--- src/rtl/cond_logic_pipe_pkg.sv ---
// Shared types and flag/field indices for the conditional-execution unit.
// cond_t also serves the single-cycle core through cond_check4.
package cond_logic_pipe_pkg;

  typedef enum logic [3:0] {
    COND_EQ  = 4'h0,
    COND_NE  = 4'h1,
    COND_CS  = 4'h2,
    COND_CC  = 4'h3,
    COND_MI  = 4'h4,
    COND_PL  = 4'h5,
    COND_VS  = 4'h6,
    COND_VC  = 4'h7,
    COND_HI  = 4'h8,
    COND_LS  = 4'h9,
    COND_GE  = 4'hA,
    COND_LT  = 4'hB,
    COND_GT  = 4'hC,
    COND_LE  = 4'hD,
    COND_AL  = 4'hE,
    COND_AL2 = 4'hF
  } cond_t;

  localparam int FLAG_N = 3;
  localparam int FLAG_Z = 2;
  localparam int FLAG_C = 1;
  localparam int FLAG_V = 0;

  localparam int FW_NZ = 1;
  localparam int FW_CV = 0;

endpackage

--- src/rtl/cond_logic_pipe_if.sv ---
// Execute-stage control bundle: decoded instruction controls in, gated
// write/branch controls and the NZCV register out.
interface cond_logic_pipe_if #(
  parameter int COND_W = 4
);
  logic              stall;
  logic              valid_e;
  logic [COND_W-1:0] cond_e;
  logic              pc_src_e;
  logic              reg_write_e;
  logic              mem_write_e;
  logic              no_write_e;
  logic              branch_e;
  logic [1:0]        flag_write_e;
  logic [3:0]        alu_flags;

  logic              pc_src_p;
  logic              reg_write_p;
  logic              mem_write_p;
  logic              branch_taken;
  logic              flush;
  logic              cond_ex;
  logic [3:0]        flags_q;

  modport master (
    output stall, valid_e, cond_e, pc_src_e, reg_write_e, mem_write_e,
           no_write_e, branch_e, flag_write_e, alu_flags,
    input  pc_src_p, reg_write_p, mem_write_p, branch_taken, flush,
           cond_ex, flags_q
  );

  modport slave (
    input  stall, valid_e, cond_e, pc_src_e, reg_write_e, mem_write_e,
           no_write_e, branch_e, flag_write_e, alu_flags,
    output pc_src_p, reg_write_p, mem_write_p, branch_taken, flush,
           cond_ex, flags_q
  );

endinterface

--- src/rtl/cond_logic_pipe_cond_check4.sv ---
// Combinational condition evaluator: 4-bit condition code against NZCV.
// Purely combinational so both the pipelined and single-cycle cores can share it.
module cond_check4
  import cond_logic_pipe_pkg::*;
(
  input  cond_t      cond_i,
  input  logic [3:0] flags_i,
  output logic       cond_ex_o
);

  logic n, z, c, v;

  assign n = flags_i[FLAG_N];
  assign z = flags_i[FLAG_Z];
  assign c = flags_i[FLAG_C];
  assign v = flags_i[FLAG_V];

  always_comb begin
    cond_ex_o = 1'b1;
    case (cond_i)
      COND_EQ: cond_ex_o = z;
      COND_NE: cond_ex_o = ~z;
      COND_CS: cond_ex_o = c;
      COND_CC: cond_ex_o = ~c;
      COND_MI: cond_ex_o = n;
      COND_PL: cond_ex_o = ~n;
      COND_VS: cond_ex_o = v;
      COND_VC: cond_ex_o = ~v;
      COND_HI: cond_ex_o = c & ~z;
      COND_LS: cond_ex_o = ~c | z;
      COND_GE: cond_ex_o = (n == v);
      COND_LT: cond_ex_o = (n != v);
      COND_GT: cond_ex_o = ~z & (n == v);
      COND_LE: cond_ex_o = z | (n != v);
      default: cond_ex_o = 1'b1;
    endcase
  end

endmodule

--- src/rtl/cond_logic_pipe.sv ---
// Execute-stage conditional-execution unit: NZCV register, write/branch gating,
// and a squash counter that drops wrong-path instructions after a taken branch.
module cond_logic_pipe
  import cond_logic_pipe_pkg::*;
#(
  parameter int         FLUSH_DEPTH = 2,
  parameter logic [3:0] FLAGS_RESET = 4'b0000,
  parameter int         COND_W      = 4
) (
  input  logic            clk,
  input  logic            reset,
  cond_logic_pipe_if.slave bus
);

  localparam logic [2:0] SQ_LOAD = 3'(FLUSH_DEPTH);

  logic [3:0] nzcv_q, nzcv_d;
  logic [2:0] sq_cnt_q, sq_cnt_d;

  logic [3:0] cond4;
  logic       cond_ex;
  logic       shadow;
  logic       live;
  logic       go;
  logic       br_taken;

  // Legacy 3-bit codes zero-extend into the 0..7 half, so AL cannot be reached.
  always_comb begin
    cond4 = 4'b0000;
    cond4[COND_W-1:0] = bus.cond_e;
  end

  cond_check4 u_check (
    .cond_i    (cond_t'(cond4)),
    .flags_i   (nzcv_q),
    .cond_ex_o (cond_ex)
  );

  assign shadow   = (sq_cnt_q != 3'd0);
  assign live     = bus.valid_e & ~bus.stall & ~shadow & reset;
  assign go       = live & cond_ex;
  assign br_taken = go & bus.branch_e;

  assign bus.cond_ex      = cond_ex;
  assign bus.flags_q      = nzcv_q;
  assign bus.reg_write_p  = go & bus.reg_write_e & ~bus.no_write_e;
  assign bus.mem_write_p  = go & bus.mem_write_e;
  assign bus.pc_src_p     = go & bus.pc_src_e;
  assign bus.branch_taken = br_taken;
  assign bus.flush        = reset & (br_taken | shadow);

  always_comb begin
    nzcv_d = nzcv_q;
    if (go && bus.flag_write_e[FW_NZ]) begin
      nzcv_d[FLAG_N] = bus.alu_flags[FLAG_N];
      nzcv_d[FLAG_Z] = bus.alu_flags[FLAG_Z];
    end
    if (go && bus.flag_write_e[FW_CV]) begin
      nzcv_d[FLAG_C] = bus.alu_flags[FLAG_C];
      nzcv_d[FLAG_V] = bus.alu_flags[FLAG_V];
    end
  end

  // A branch inside the shadow never reloads: br_taken is already gated by shadow.
  always_comb begin
    sq_cnt_d = sq_cnt_q;
    if (br_taken) begin
      sq_cnt_d = SQ_LOAD;
    end else if (shadow && !bus.stall) begin
      sq_cnt_d = sq_cnt_q - 3'd1;
    end
  end

  always_ff @(posedge clk) begin
    if (!reset) begin
      nzcv_q   <= FLAGS_RESET;
      sq_cnt_q <= 3'd0;
    end else begin
      nzcv_q   <= nzcv_d;
      sq_cnt_q <= sq_cnt_d;
    end
  end

endmodule

--- src/flat_wrapper.sv ---
// flat-port wrapper written by rule: the top's interface ports become plain ports
module cond_logic_pipe_flat import cond_logic_pipe_pkg::*;
#(
  parameter int         FLUSH_DEPTH = 2,
  parameter logic [3:0] FLAGS_RESET = 4'b0000,
  parameter int         COND_W      = 4
)
  (clk, reset, bus_stall, bus_valid_e, bus_cond_e, bus_pc_src_e, bus_reg_write_e, bus_mem_write_e, bus_no_write_e, bus_branch_e, bus_flag_write_e, bus_alu_flags, bus_pc_src_p, bus_reg_write_p, bus_mem_write_p, bus_branch_taken, bus_flush, bus_cond_ex, bus_flags_q);
  cond_logic_pipe_if #(.COND_W(COND_W)) bus_i ();
  input  logic clk;
  input  logic reset;
  input wire logic [$bits(bus_i.stall)-1:0] bus_stall;
  input wire logic [$bits(bus_i.valid_e)-1:0] bus_valid_e;
  input wire logic [$bits(bus_i.cond_e)-1:0] bus_cond_e;
  input wire logic [$bits(bus_i.pc_src_e)-1:0] bus_pc_src_e;
  input wire logic [$bits(bus_i.reg_write_e)-1:0] bus_reg_write_e;
  input wire logic [$bits(bus_i.mem_write_e)-1:0] bus_mem_write_e;
  input wire logic [$bits(bus_i.no_write_e)-1:0] bus_no_write_e;
  input wire logic [$bits(bus_i.branch_e)-1:0] bus_branch_e;
  input wire logic [$bits(bus_i.flag_write_e)-1:0] bus_flag_write_e;
  input wire logic [$bits(bus_i.alu_flags)-1:0] bus_alu_flags;
  output wire logic [$bits(bus_i.pc_src_p)-1:0] bus_pc_src_p;
  output wire logic [$bits(bus_i.reg_write_p)-1:0] bus_reg_write_p;
  output wire logic [$bits(bus_i.mem_write_p)-1:0] bus_mem_write_p;
  output wire logic [$bits(bus_i.branch_taken)-1:0] bus_branch_taken;
  output wire logic [$bits(bus_i.flush)-1:0] bus_flush;
  output wire logic [$bits(bus_i.cond_ex)-1:0] bus_cond_ex;
  output wire logic [$bits(bus_i.flags_q)-1:0] bus_flags_q;
  assign bus_i.stall = bus_stall;
  assign bus_i.valid_e = bus_valid_e;
  assign bus_i.cond_e = bus_cond_e;
  assign bus_i.pc_src_e = bus_pc_src_e;
  assign bus_i.reg_write_e = bus_reg_write_e;
  assign bus_i.mem_write_e = bus_mem_write_e;
  assign bus_i.no_write_e = bus_no_write_e;
  assign bus_i.branch_e = bus_branch_e;
  assign bus_i.flag_write_e = bus_flag_write_e;
  assign bus_i.alu_flags = bus_alu_flags;
  assign bus_pc_src_p = bus_i.pc_src_p;
  assign bus_reg_write_p = bus_i.reg_write_p;
  assign bus_mem_write_p = bus_i.mem_write_p;
  assign bus_branch_taken = bus_i.branch_taken;
  assign bus_flush = bus_i.flush;
  assign bus_cond_ex = bus_i.cond_ex;
  assign bus_flags_q = bus_i.flags_q;
  cond_logic_pipe #(.FLUSH_DEPTH(FLUSH_DEPTH), .FLAGS_RESET(FLAGS_RESET), .COND_W(COND_W)) u_core (.clk(clk), .reset(reset), .bus(bus_i));
endmodule
--- config.mk ---
export PLATFORM = asap7
export DESIGN_NAME = cond_logic_pipe_flat
export DESIGN_NICKNAME = d
export VERILOG_FILES = /design/src/rtl/cond_logic_pipe_pkg.sv /design/src/rtl/cond_logic_pipe_if.sv /design/src/rtl/cond_logic_pipe_cond_check4.sv /design/src/rtl/cond_logic_pipe.sv /design/src/flat_wrapper.sv
export SDC_FILE = /design/constraint.sdc
export NUM_CORES = 1
export LEC_CHECK = 0
export BUFFER_PORTS_ARGS = -buffer_cell BUFx2_ASAP7_75t_R
export CORE_AREA = 1 1 5.8 6
export CORNER = WC
export CTS_CLUSTER_DIAMETER = 30
export CTS_CLUSTER_SIZE = 16
export DETAILED_ROUTE_END_ITERATION = 7
export DIE_AREA = 0 0 6.8 7
export PLACE_DENSITY = 0.85
export RECOVER_POWER = 25
export SYNTH_ARGS = -nofsm -noshare
export SYNTH_HDL_FRONTEND = slang
export SYNTH_HIERARCHICAL = 1
export SYNTH_MINIMUM_KEEP_SIZE = 0
export SYNTH_SLANG_ARGS = --single-unit
--- constraint.sdc ---
# times in ps, capacitances in fF
create_clock -name clk -period 480 [get_ports clk]
set_input_delay 96 -clock clk [delete_from_list [all_inputs] [get_ports clk]]
set_output_delay 96 -clock clk [all_outputs]
set_load 2 [all_outputs]
==> out/results.ini <==
[die]
coreArea_sq_um=23.09
fp.dieArea_sq_um=47.60
die-height_um=7
die-width_um=6.800
start_util_pct=40.40
fp-row-count=18
ios=29

[layout]
syn_to_final_growth_pct=52.19
finalNonFillerCells=159
post-route-util_pct=61.49
n_fill_cell=138
layout.nets=143
n_antenna_cell=0
fin_area_sq_um=14.20
drive_above_1_share_pct=56.10

[routing]
vias=841
routedWlPerCell_um=1.346
drt_iter0_markers=5
first_pass_iters=3
antenna_left=0
viasPerCell=5.289
drc=0
wl_um=214

[clock_network]
hold_buffers=0
cts_tree=built
clkSinkCount=7
cts-buffers-inserted=3
clockBufferDepth=2
cts.clk_slew.worst_paths_ps=26
h-tree-depth=1
cts-root-buf=BUFx2
clock_latency_ps=57

[grt]
use_m4_pct=3.618
grt_util_m3_pct=12.03
gr-total-overflow=0
grtUsagem2_pct=9.874
grt_usage_pct=5.976
grt_max_degree=9
grt_pass1_wl_um=353
grt_pass1_vias=884
busiest_layer=M3

[place]
place.gp.congestion=0.5130
hpwlAfterDp_um=182
place_ws_ps=-86.60
placed_area_sq_um=13.25
placed_cells=153
io_buffers=28

[logic_synthesis]
synthesis.area_sq_um=9.331
ys_seq_elements=7
yosysTopAreaCell=DFFHQNx1
synth_area_leaders=DFFHQNx1 (22%), INVx1 (8.9%), AOI211x1 (7.5%)
synth_top_cell_area_share_pct=21.88
ys_warn_count=34
seq_area_frac_synth_pct=21.87
syn_avg_cell_area_sq_um=0.1212
synth_cells=77
synth_cell_types=27
synthArstFlopShare_pct=0
post-synth-top-count-cell=INVx1
synthFlopType=DFFHQNx1
syn_nets=96
synth_common_cells=INVx1 (19), DFFHQNx1 (7), AND3x1 (5)

[timing]
clock.fmax_ghz=1.652
slew_headroom_pct=69.46
skew_ps=4.556
period_needed_ps=605.2
report.final.slew_viol_count=0
whs_ps=80.25
worst_slack_ps=-125.2
fin_crit_sh_pct=126.1
setup_viol=10
report.final.hold_viol_count=0
fin_setup_tns_ps=-697.1
worst_slew_pin_slew_ps=97.74
rsz0062_at_grt=true

[power]
pwr-share-seq_pct=31.2
vdd_drop_max_mv=1.362
internal-power_uw=35.58
power.clock.fraction_pct=34.8
p_comb_share_pct=34.0
power_uw=49.60
p_switching_uw=13.82
p_sw_share_pct=27.86
leakage_nw=194.5
power_density_nw_per_um2=3493

[critical_path]
required_ps=384
critPathSlowestCell=DFFHQNx1
cpPeakStageDelay_ps=89
end_kind=primary output
path_class=reg -> out
arrival_ps=509
worstPathMaxFanout=4
path_cells=INVx2 > XNOR2x1 > XNOR2x1 > AND4x1 > AOI21x1 > OA211x2 > AND2x4 > AND4x1 > OA21x2 > BUFx6f
cp-start-kind=flip-flop

[worst_hold_path]
hold_class=in -> reg

[flow_run]
max_cap_viol_count=0

[outcome]
status=finished with violations
failed_checks=negative setup slack

-- layer usage --
layer | vias to the layer above | wire length, um
M1 | 359 | -
M2 | 431 | 70
M3 | 39 | 105
M4 | 12 | 26
M5 | 0 | 13
M6 | 0 | 0
M7 | - | 0
-- critical path, delay by kind of cell (launching register included) --
family          cells  cell delay, ps
compound gates      3             112
simple gates        3             111
xor+xnor            2              84
flops               1              89
buf+inv             2              54
-- kinds of logic (layout without fill, tap and decap cells) --
kind of cell	after synthesis	in the layout	synth area share, %
flip-flops	7	7	21.87
XOR/XNOR	5	5	8.906
buffers and inverters	22	68	12.03
AND/OR/NAND/NOR	29	29	36.56
AO/OA/AOI/OAI	14	14	20.63
-- layout make-up --
cell class	count	area (sq um)	share of cell area [%]
inverters	20	0.9185	6.468
well taps	36	1.050	7.392
flip-flops and latches	7	2.041	14.37
multi-input cells	48	6.284	44.25
repair buffers	44	3.485	24.54
clock buffers	4	0.4228	2.977
-- power groups by stage --
stage	logic [mW]	clock network, mW	registers (mW)
2_1_floorplan	0.0107	0	0.0158
3_3_place_gp	0.0157	0	0.0159
3_5_place_dp	0.0160	0	0.0159
4_1_cts	0.0169	0.0176	0.0155
5_1_grt	0.0175	0.0181	0.0155
6_report	0.0168	0.0173	0.0155
-- cell usage in the layout (no fill, tap or decap), types with 2 or more instances in the layout --
| master | Yosys | final |
|---|---|---|
| INVx1 | 19 | 17 |
| AND4x2 | 3 | 3 |
| OR5x1 | 2 | 2 |
| DFFHQNx1 | 7 | 7 |
| BUFx6f | 1 | 3 |
| NAND2x1 | 2 | 2 |
| AND4x1 | 2 | 2 |
| AO21x1 | 4 | 4 |
| OA31x2 | 2 | 2 |
| XNOR2x2 | 2 | 2 |
| OA21x2 | 2 | 2 |
| AND5x1 | 4 | 4 |
| XNOR2x1 | 2 | 2 |
| BUFx2 | 0 | 40 |
| AND3x1 | 5 | 4 |
| AND2x4 | 2 | 2 |
| OR3x1 | 2 | 2 |
| NAND3x1 | 2 | 2 |
| BUFx3 | 1 | 4 |
| AND3x4 | 1 | 2 |
| AOI211x1 | 4 | 4 |
| AND2x2 | 2 | 2 |
| INVx2 | 1 | 3 |
-- state kept, by name, indices dropped and copies added (netlist names) --
name,flops
u_core/bus.flags_q,4
u_core/sq_cnt_q,3
-- worst paths after layout --
kind                                                          from                                 end  slack, ps  cells past startpoint
worst max-delay path            u_core/bus.flags_q[3]$_SDFFE_PN0P_                           bus_flush       -125                     10
worst min-delay path                                         reset     u_core/sq_cnt_q[2]$_SDFFE_PP0P_         80                      2
worst max register to register  u_core/bus.flags_q[3]$_SDFFE_PN0P_  u_core/bus.flags_q[1]$_SDFFE_PN0P_         -9                     10
worst min register to register  u_core/bus.flags_q[1]$_SDFFE_PN0P_  u_core/bus.flags_q[1]$_SDFFE_PN0P_        110                      2
-- timing repair --
action	4_1_cts	5_1_grt
gates resized for setup	10	0
setup buffers	2	0
pin swaps	9	1
setup endpoints to repair	11	11
No activity file was read; power rests on OpenSTA's default activity.
